`src/rtl/fetch_pkg.sv`:
```
// Shared fetch-stage definitions: queue FSM encoding, default widths and a
// helper that maps an occupancy to its steady FSM state. Later pipeline
// stages import this for the same defaults.
package fetch_pkg;

  localparam int FETCH_DATA_W  = 8;
  localparam int FETCH_ADDR_W  = 8;
  localparam int FETCH_DEPTH   = 4;
  localparam int FETCH_PC_STEP = 1;

  typedef enum logic [1:0] {
    FQ_EMPTY  = 2'd0,
    FQ_ACTIVE = 2'd1,
    FQ_FULL   = 2'd2,
    FQ_FLUSH  = 2'd3
  } fq_state_t;

  // Outside of a flush the state is purely a function of occupancy.
  function automatic fq_state_t fq_occ_state(input int occ, input int depth);
    if (occ == 0)          return FQ_EMPTY;
    else if (occ >= depth) return FQ_FULL;
    else                   return FQ_ACTIVE;
  endfunction

endpackage

```
`src/rtl/fetch_queue_mem.sv`:
```
// Fetch queue storage: DEPTH x W register array, one synchronous write port
// and one asynchronous read port. Contents are deliberately not reset.
//   clk   - clock
//   we    - write enable
//   waddr - write index, wdata - write word
//   raddr - read index,  rdata - combinational read word
module fetch_queue_mem #(
  parameter int DEPTH = 4,
  parameter int W     = 16
) (
  input  logic                     clk,
  input  logic                     we,
  input  logic [$clog2(DEPTH)-1:0] waddr,
  input  logic [W-1:0]             wdata,
  input  logic [$clog2(DEPTH)-1:0] raddr,
  output logic [W-1:0]             rdata
);

  logic [W-1:0] mem [DEPTH];

  always_ff @(posedge clk) begin
    if (we) mem[waddr] <= wdata;
  end

  assign rdata = mem[raddr];

endmodule

```
`src/rtl/instruction_fetch_queue.sv`:
```
// Instruction fetch queue: accepts instruction words from upstream with a
// one-cycle ack pulse, tags each with its PC, and presents the oldest entry
// downstream. A flush drops everything and redirects the fetch PC.
//   clk, reset          - clock, async active-high reset
//   DIR, data_in        - upstream word valid / word
//   ack_prev            - one-cycle pulse after a word was taken
//   DOR, data_out,pc_out- head valid / head word / head PC
//   ack_from_next       - downstream consumed the head
//   flush, flush_pc     - redirect request / target
//   fetch_pc            - PC the next accepted word will carry
//   count               - occupancy
module instruction_fetch_queue
  import fetch_pkg::*;
#(
  parameter int DATA_W  = FETCH_DATA_W,
  parameter int ADDR_W  = FETCH_ADDR_W,
  parameter int DEPTH   = FETCH_DEPTH,
  parameter int PC_STEP = FETCH_PC_STEP
) (
  input  logic                     clk,
  input  logic                     reset,
  input  logic                     DIR,
  input  logic [DATA_W-1:0]        data_in,
  output logic                     ack_prev,
  output logic                     DOR,
  output logic [DATA_W-1:0]        data_out,
  output logic [ADDR_W-1:0]        pc_out,
  input  logic                     ack_from_next,
  input  logic                     flush,
  input  logic [ADDR_W-1:0]        flush_pc,
  output logic [ADDR_W-1:0]        fetch_pc,
  output logic [$clog2(DEPTH):0]   count
);

  localparam int PW = $clog2(DEPTH);
  localparam int CW = PW + 1;
  localparam int EW = ADDR_W + DATA_W;

  fq_state_t         state, state_nxt;
  logic [CW-1:0]     count_nxt;
  logic [PW-1:0]     wr_ptr, wr_ptr_nxt, rd_ptr, rd_ptr_nxt;
  logic [ADDR_W-1:0] fetch_pc_nxt;
  logic              ack_nxt;
  logic              accept, pop;
  logic [EW-1:0]     head;

  // ack_prev gating the accept is what limits upstream to one word every
  // second cycle; it also keeps a held DIR from being taken twice.
  assign accept = DIR && (state != FQ_FULL) && (state != FQ_FLUSH) &&
                  !ack_prev && !flush;
  assign DOR    = (count != '0) && (state != FQ_FLUSH);
  assign pop    = DOR && ack_from_next && !flush;

  always_comb begin
    state_nxt    = state;
    count_nxt    = count;
    wr_ptr_nxt   = wr_ptr;
    rd_ptr_nxt   = rd_ptr;
    fetch_pc_nxt = fetch_pc;
    ack_nxt      = 1'b0;
    if (flush) begin
      // Pointers restart at 0 so the queue is trivially empty.
      state_nxt    = FQ_FLUSH;
      count_nxt    = '0;
      wr_ptr_nxt   = '0;
      rd_ptr_nxt   = '0;
      fetch_pc_nxt = flush_pc;
    end else begin
      ack_nxt = accept;
      if (accept) begin
        wr_ptr_nxt   = wr_ptr + PW'(1);
        fetch_pc_nxt = fetch_pc + ADDR_W'(PC_STEP);
      end
      if (pop) rd_ptr_nxt = rd_ptr + PW'(1);
      case ({accept, pop})
        2'b10:   count_nxt = count + CW'(1);
        2'b01:   count_nxt = count - CW'(1);
        default: count_nxt = count;
      endcase
      // FLUSH with flush released lands here with count 0 -> EMPTY.
      state_nxt = fq_occ_state(int'(count_nxt), DEPTH);
    end
  end

  always_ff @(posedge clk or posedge reset) begin
    if (reset) begin
      state    <= FQ_EMPTY;
      count    <= '0;
      wr_ptr   <= '0;
      rd_ptr   <= '0;
      fetch_pc <= '0;
      ack_prev <= 1'b0;
    end else begin
      state    <= state_nxt;
      count    <= count_nxt;
      wr_ptr   <= wr_ptr_nxt;
      rd_ptr   <= rd_ptr_nxt;
      fetch_pc <= fetch_pc_nxt;
      ack_prev <= ack_nxt;
    end
  end

  fetch_queue_mem #(.DEPTH(DEPTH), .W(EW)) u_mem (
    .clk   (clk),
    .we    (accept),
    .waddr (wr_ptr),
    .wdata ({fetch_pc, data_in}),
    .raddr (rd_ptr),
    .rdata (head)
  );

  // Storage is unreset, so the head is masked to zero whenever not valid.
  assign data_out = DOR ? head[DATA_W-1:0]  : '0;
  assign pc_out   = DOR ? head[EW-1:DATA_W] : '0;

endmodule

```
`config.mk`:
```
export PLATFORM = ihp-sg13g2
export DESIGN_NAME = instruction_fetch_queue
export DESIGN_NICKNAME = d
export VERILOG_FILES = /design/src/rtl/fetch_pkg.sv /design/src/rtl/fetch_queue_mem.sv /design/src/rtl/instruction_fetch_queue.sv
export SDC_FILE = /design/constraint.sdc
export NUM_CORES = 1
export LEC_CHECK = 0
export BUFFER_PORTS_ARGS = -buffer_cell sg13g2_buf_4
export CORE_MARGIN = 20
export CORE_UTILIZATION = 62
export DETAILED_ROUTE_END_ITERATION = 10
export PLACE_DENSITY = 0.95
export SLEW_MARGIN = 20
export SYNTH_ARGS = -nofsm -noshare
export SYNTH_HDL_FRONTEND = slang
export SYNTH_SLANG_ARGS = --single-unit
```
`constraint.sdc`:
```
create_clock -name clk -period 1.71 [get_ports clk]
set_input_delay 0.342 -clock clk [delete_from_list [all_inputs] [get_ports clk]]
set_output_delay 0.342 -clock clk [all_outputs]
set_load 0.01 [all_outputs]
```
* Yosys cells after proc, flatten, opt, wreduce, memory -nomap -nowiden
Memories as Yosys holds them, arrays and structs flattened.
Index checks and enable logic that the tools add are counted.
** Cells by class
- Reduce and logical (&&, ||, !) cells :: 13
- Add/sub/neg operators :: 5
- Mux-type cells :: 17
- Eq/ne operators :: 4
- $lt $le $gt $ge :: 1
** Operator list (number)
- 8-bit 2-to-1 mux :: 4
- 2-bit 2-to-1 mux :: 7
- 8-bit by 1-bit adder with 8-bit output, second input constant :: 1
- 1-bit logical AND :: 7
- 3-bit 2-to-1 mux :: 2
- 3-bit case mux with 2 select lines :: 1
- 2-bit by 1-bit adder with 2-bit output, second input constant :: 2
- 2-bit != test, second input constant :: 2
- 2-bit nonzero test :: 2
- 3-bit by 1-bit adder with 3-bit output, second input constant :: 1
- 3-bit greater-or-equal comparator, second input constant :: 1
- 3-bit logical NOT :: 1
- 1-bit 2-to-1 mux :: 3
- 3-bit nonzero test :: 1
- 3-bit by 1-bit subtractor with 3-bit output, second input constant :: 1
- 2-bit by 1-bit == test with 1-bit output, second input constant :: 1
- 2-bit == test, second input constant :: 1
- 1-bit logical NOT :: 2
** Storage, ports and cells
- Memories kept :: 1
- Bits in writable memories :: 64
- Register bits after elaboration :: 18
** Memories
- u_mem.mem :: depth 4, bits a word 16, read ports 1, clocked after memory_dff 0, write ports 1, RTL line fetch_queue_mem.sv:19 : logic [W-1:0] mem [DEPTH];

* Depth between registers and ports, before layout
Gate-level depths: netlist (run 1).
- Word-level depth :: 12
- Depth in mapped cells :: 7
- Gate-level depth less buffers :: 5

* Cells and area by module
From an unflattened synthesis (run 1), not the netlist that was laid out.
** Second synthesis, totals
- Cells, all modules :: 290
- Area, all modules :: 7117.9 µm²
** Modules (own cells, without submodules)
- fetch_queue_mem :: seq. area each 3135.3 µm², cells each 161, instances 1, area an instance 5136.6 µm²
- instruction_fetch_queue :: seq. area each 881.8 µm², cells each 129, instances 1, area an instance 1981.3 µm²

* Worst setup path after synthesis (run 1)
No wires, ideal clock.
- Kind :: input -> register
- Start point :: in DIR
- End point :: mem u_mem.mem[0][12]
- Data required time :: 1587 ps
- Arrival :: 1157 ps
- Path slack :: 430 ps
- Stages :: 5
- Cell sequence :: nor2b_2 -> nand2_2 -> nor4_2 -> buf_8 -> mux2_1
** Between the ends
- Longest elaborated chain between the ends :: 6
** RTL lines
- start, declared :: RTL line instruction_fetch_queue.sv:22 : input logic DIR,
- 1-bit logical AND (3 in a row) :: RTL line instruction_fetch_queue.sv:49 : assign accept = DIR && (state != FQ_FULL) && (state != FQ_FLUSH) &&
- 1-bit logical AND :: RTL line instruction_fetch_queue.sv:50 : !ack_prev && !flush;
- 1-bit 2-to-1 mux :: RTL line fetch_queue_mem.sv:22 : if (we) mem[waddr] <= wdata;
- 1-bit 2-to-1 mux (implied by the code) :: RTL line fetch_queue_mem.sv:22
- end, declared :: RTL line fetch_queue_mem.sv:19
Every way passes these cells.

* Final worst setup path (run 1)
- Start point :: reg count[0]
- End point :: out data_out[4]
** Between the ends
- Longest elaborated chain between the ends :: 3
** RTL lines
- start, declared :: RTL line instruction_fetch_queue.sv:32 : output logic [$clog2(DEPTH):0] count
- start signal, assigned :: RTL line instruction_fetch_queue.sv:95 : count <= count_nxt;
- 3-bit nonzero test :: RTL line instruction_fetch_queue.sv:51 : assign DOR = (count != '0) && (state != FQ_FLUSH);
- 1-bit logical AND :: RTL line instruction_fetch_queue.sv:51
- 8-bit 2-to-1 mux :: RTL line instruction_fetch_queue.sv:113 : assign data_out = DOR ? head[DATA_W-1:0] : '0;
- end, declared :: RTL line instruction_fetch_queue.sv:26 : output logic [DATA_W-1:0] data_out,
Every way passes these cells.

==> results of run 1 <==
==> timing repair <==
item	4_1_cts	5_1_grt
endpoints found under the setup margin	14	0
gates resized for setup	2	0
hold buffers	0	0
==> worst max-delay path by stage <==
stage / end / depth (start not counted)
after detailed placement: data_out[4] / 5
after floorplan: data_out[6] / 4
after global routing: data_out[4] / 5
final: data_out[4] / 5
after CTS: data_out[4] / 5
after global placement: u_mem.mem[0][3]$_DFFE_PP_ / 6
==> layout make-up <==
type / count / area share [%]
clock inverters: 14 / 0.8820
repair buffers: 78 / 10.84
tie cells: 64 / 5.376
flip-flops and latches: 82 / 46.51
inverters: 4 / 0.2520
clock buffers: 17 / 4.536
multi-input cells: 178 / 31.60
==> cell families (layout without fill, tap and decap cells) <==
logic type / after synthesis / in the layout / synth area share (%)
flip-flops: 82 / 82 / 57.60
multiplexers: 77 / 77 / 24.61
AND/OR/NAND/NOR: 69 / 69 / 9.053
buffers and inverters: 19 / 113 / 3.200
AO/OA/AOI/OAI: 17 / 17 / 2.314
XOR/XNOR: 15 / 15 / 3.122
other: 1 / 64 / 0.1041
==> per-layer routing <==
layer | vias up | track usage (%)
Metal5 | - | 0
Metal4 | 0 | 0.3017
Metal3 | 93 | 11.67
Metal2 | 1213 | 23.47
Metal1 | 1325 | -
==> power groups by stage <==
stage,Combinational (W),Sequential (W),Clock [W]
finish,0.000676,0.00313,0.00123
global route,0.000728,0.00315,0.00132
CTS,0.000676,0.00313,0.00126
detailed placement,0.000663,0.00315,0
global placement,0.000638,0.00313,0
floorplan,0.000448,0.00309,0
==> state kept, by name, indices dropped and copies added, names as in the netlist <==
signal / count
ack_prev: 1
count: 3
fetch_pc: 8
rd_ptr: 2
state: 2
u_mem.mem: 64
wr_ptr: 2
==> cell usage after synthesis (all sizes together), types with 3 or more instances <==
library cell / number / area, um2
dfrbpq: 82 / 4017
o21ai: 12 / 108.9
xnor2: 8 / 116.1
nor2: 12 / 87.09
inv: 4 / 21.77
mux4: 16 / 609.6
nand2b: 3 / 32.66
buf: 15 / 201.4
xor2: 7 / 101.6
nand2: 18 / 134.3
nor4: 3 / 43.55
nand3: 4 / 36.29
mux2: 61 / 1107
and2: 17 / 154.2
nor3: 3 / 34.47
==> stage by stage <==
step	utilization, %	hold slack (ns)	total power, W	instances	instance area (um2)
global route	80.17	0.1486	0.005198	437	8640
finish	80.17	0.1687	0.005041	437	8640
detailed placement	75.77	0.2830	0.003811	406	8167
CTS	80.17	0.1577	0.005063	437	8640
floorplan	-	0.2622	0.003539	343	7432
global placement	75.77	0.2716	0.003766	406	8167
==> impl_metrics.toml, run 1 <==
[worst_setup_path]
critPathMaxStageDelay_ns = 0.27
crit_start = "count[0]$_DFF_PP0_"
start_kind = "register"
crit_arrival_ns = 1.29
path_cells = "nor3_1, nor2_2, buf_1, and2_1, buf_4"
critPathMaxFanout = 8
rr_endpoint = "fetch_pc[6]$_DFFE_PP0P_"
crit_type = "reg -> out"
r2r_cells = 6
rrSetupSlack_ns = 0.38
critPathSlowestCell = "dfrbpq_1"
r2r-start = "fetch_pc[2]$_DFFE_PP0P_"
crit_buf_inv = 2
required_ns = 1.37
cp_top_family = "simple AND/OR/NAND/NOR gates"
crit_path_end_kind = "primary output"

[timing]
fin_ws_ns = 0.07807
finalCritPeriodShare_pct = 95.43
maxSlewViolCount = 0
worst_pin_slew_ns = 0.3231
hold_violations = 0
drv_fanout = 1
max_freq_mhz = 612.8
setup_viol = 0
fin_setup_tns_ns = 0
relSlewSlack_pct = 87.12
grt_setup_unrepaired = "no"
skew_ns = 0.003319
post-route-min-period_ns = 1.632

[grt]
grt_max_degree = 17
grt_pass1_wl_um = 20030
overflow = 0
track_usage_pct = 8.480
antenna_found_initial = 0
first_global_vias = 2781

[yosys]
syn_avg_cell_area_um2 = 24.91
syn_area_um2 = 6975
synth_flop_cell = "dfrbpq_1"
ys_types = 34
synthCells = 280
synth_warnings = 1
ys_ff_latch = 82
ys_seq_area_share_pct = 57.60

[die]
initial_core_util_pct = 64.71
rows = 27
die_x_um = 146.1
num_io_pins = 50
die-area_um2 = 21330
core_area_um2 = 10780
dieHeight_um = 146.1
taps = 0

[drt]
drt.antenna.violating_nets = 0
routed_wirelength_um = 12970
routed.top_layer = "Metal4"
metal2_length_um = 7505
wl_metal3_um = 4894
vias = 2631
route.detailed.drc = 0
wl_metal4_um = 567
viasPerCell = 6.021
wl_per_cell_um = 29.67
drtIter0Drc = 160
first_pass_iters = 4

[cts]
cts_tree = "built"
cts_setup_buffers = 0
htreeDepth = 4
clk_pin_slew_worst_paths_ns = 0.04
cts_buffers = 17
cts.sinks = 82
clk_latency_ns = 0.33
clock_path_buffers = 2
root_buffer = "buf_4"

[placement]
portBuffers = 49
gp_congestion = 0.5261
dpl.hpwl_um = 9461
place_ws_ns = 0.3123

[power]
worst_ir_drop_vdd_mv = 5.068
power.switching_w = 0.0009093
seqPwrFrac_pct = 62.1
power.density_nw_per_um2 = 583.5
p_int_w = 0.004132
swShare_pct = 18.04
power_leakage_nw = 205.2
p_clk_share_pct = 24.5
combPwrFrac_pct = 13.4

[min_path]
hold_end = "wr_ptr[0]$_DFFE_PP0P_"
hp-start = "flush"
hp-class = "in -> reg"
min_path_cells = 2

[finish]
seq_area_um2 = 4019
antenna_cells = 0
area_growth_pct = 23.88
layout_commonest_cell = "dfrbpq_1"
final_cell_mix = "dfrbpq_1 (81), tiehi (64), mux2_1 (61)"
multi_input_area_um2 = 2731
fill_cells = 369
final_layout_size_suffix_gt1_share_pct = 17.16
fin_nets = 446

[flow_run]
maxCapViolations = 0

[status]
status = "finished with violations"
violations = "max-fanout violations"
(Power assumes the default switching activity.)
==> run 2, diff against run 1 <==
CORE_UTILIZATION = 52   (was 62)
GPL_TIMING_DRIVEN = 0   (was unset)
PLACE_DENSITY = 0.89   (was 0.95)
clock period = 1.31 ns   (was 1.71 ns; I/O delays follow)
==> run 2 against run 1 <==
The flow finishes with violations (max-fanout violations, negative setup slack). Sequential power rose by 30%. Die area rose by 14%. Sequential share of layout area fell by 3.8 points. Hold slack got worse by 0.083 ns. Global-route usage rose by 0.083 points. Worst setup slack got worse by 0.21 ns.
==> impl_metrics.toml, run 2 (synthesis gave the netlist of run 1 again) <==
[finish]
fin_nets = 479
antenna_cells = 0
final_cell_mix = "dfrbpq_1 (74), tiehi (64), mux2_1 (61)"
layout_commonest_cell = "dfrbpq_1"
largest_register = "u_mem.mem"
area_growth_pct = 35.35
largest_reg_flops = 64
fin_util_pct = 74.76
final_layout_size_suffix_gt1_share_pct = 25.32
largestRegisters = "u_mem.mem x64, fetch_pc x8, count x3"
fill_cells = 441
final_area_um2 = 9440
stdcell_count = 470

[drt]
wl_per_cell_um = 32.52
drt.antenna.violating_nets = 0
first_pass_iters = 4
routed_wirelength_um = 15280
route.detailed.drc = 0
viasPerCell = 6.249
drtIter0Drc = 182
vias = 2937

[min_path]
hp-class = "in -> reg"
hp-start = "flush_pc[4]"

[worst_setup_path]
critPathMaxFanout = 3
cp_top_family = "buffers and inverters"
crit_buf_inv = 4
path_cells = "buf_16, buf_1, buf_8, mux4_1, and2_1, buf_8"
required_ns = 1.05
critPathMaxStageDelay_ns = 0.21
r2r-start = "ack_prev$_DFF_PP0_"
crit_start = "rd_ptr[0]$_DFFE_PP0P_"
crit_arrival_ns = 1.18
start_kind = "register"
crit_type = "reg -> out"
crit_path_end_kind = "primary output"
critPathSlowestCell = "dfrbpq_2"
path_common_cell = "buf_8"

[placement]
portBuffers = 48
dp_cells = 407
gp_congestion = 0.5094
dpl.hpwl_um = 8833
placed_area_um2 = 8245

[grt]
first_global_vias = 2996
antenna_found_initial = 0
grt_pass1_wl_um = 22410
track_usage_pct = 8.563
grt_max_degree = 17
overflow = 0

[status]
status = "finished with violations"
violations = "max-fanout violations, negative setup slack"

[timing]
relSlewSlack_pct = 85.80
maxSlewViolCount = 0
post-route-min-period_ns = 1.442
fin_ws_ns = -0.1320
setup_viol = 16
worst_pin_slew_ns = 0.3561
skew_ns = 0.005893
grt_setup_unrepaired = "yes"
finalCritPeriodShare_pct = 110.1
drv_fanout = 1
max_freq_mhz = 693.5
hold_violations = 0

[cts]
cts_tree = "built"
cts_buffers = 17
clk_latency_ns = 0.34
cts.sinks = 82
clock_path_buffers = 2
root_buffer = "buf_4"
postCtsHoldBufs = 0
clk_pin_slew_worst_paths_ns = 0.03
htreeDepth = 4

[power]
worst_ir_drop_vdd_mv = 4.985
power_leakage_nw = 296.7
swShare_pct = 18.90
power_w = 0.006881
power.switching_w = 0.001300
p_clk_share_pct = 24.0
power.density_nw_per_um2 = 728.9
seqPwrFrac_pct = 59.2
combPwrFrac_pct = 16.8
p_int_w = 0.005580

[die]
die_x_um = 155.8
rows = 29
dieHeight_um = 155.8
initial_core_util_pct = 55.23
taps = 0
num_io_pins = 50
core_area_um2 = 12630
die-area_um2 = 24280

[flow_run]
maxCapViolations = 0
-- run 2: cell types whose count changed in the layout (fill, tap and decap cells not counted), sizes merged --
cell and change:
buf +33
-- run 2: layer usage --
layer   track usage [%]  vias up  wire length, um
Metal5                0        -               30
Metal4           0.2860        5              884
Metal3            12.02      124             6014
Metal2            23.37     1420             8354
Metal1                -     1388                -
-- run 2: power groups by stage --
stage | sequential [W] | clock [W] | combinational [W]
2_1_floorplan | 0.00403 | 0 | 0.000585
3_3_place_gp | 0.00407 | 0 | 0.000836
4_1_cts | 0.00405 | 0.00164 | 0.00103
6_report | 0.00407 | 0.00165 | 0.00116
5_1_grt | 0.00410 | 0.00177 | 0.00123
3_5_place_dp | 0.00408 | 0 | 0.000882
-- run 2: repair_timing --
item / in CTS / in global routing
setup buffers: 22 / 13
pin swaps: 8 / 12
setup endpoints to repair: 52 / 71
resized for setup: 49 / 33
cloned: 0 / 0
-- run 2: worst register-to-register path, stage by stage (launching register included) --
cell and delay, ns:
dfrbpq_2 0.20, nand2b_2 0.13, buf_1 0.08, buf_1 0.08
nor2_1 0.26, and3_1 0.21, xnor2_1 0.10, o21ai_1 0.15
-- run 2: worst paths after layout --
path / to / slack, ns / depth (start not counted)
worst max-delay path: data_out[7] / -0.13 / 6
worst min-delay path: fetch_pc[4]$_DFFE_PP0P_ / 0.09 / 3
worst max register to register: fetch_pc[2]$_DFFE_PP0P_ / -0.03 / 7
worst min register to register: u_mem.mem[2][11]$_DFFE_PP_ / 0.30 / 2
max in group asynchronous: rd_ptr[0]$_DFFE_PP0P_ / 0.78 / 3
min in group asynchronous: wr_ptr[0]$_DFFE_PP0P_ / 0.21 / 2
-- run 2: area by class of cell --
class	instances	area [um2]	area share, %
inverters	4	21.77	0.2306
repair buffers	98	1430	15.15
plain buffers	13	264.9	2.806
clock inverters	14	76.20	0.8072
clock buffers	17	391.9	4.151
multi-input cells	178	2760	29.23
tie cells	64	464.5	4.920
flip-flops and latches	82	4032	42.71
-- run 2: per-stage QoR --
stage	setup WS (ns)	hold WS, ns	TNS [ns]
after CTS	-0.1634	0.07130	-2.016
after floorplan	0.1101	0.2622	0
final	-0.1320	0.08596	-1.498
after global routing	-0.1939	0.06465	-3.008
after global placement	-0.2541	0.2710	-4.881
after detailed placement	-0.5891	0.2838	-17.55
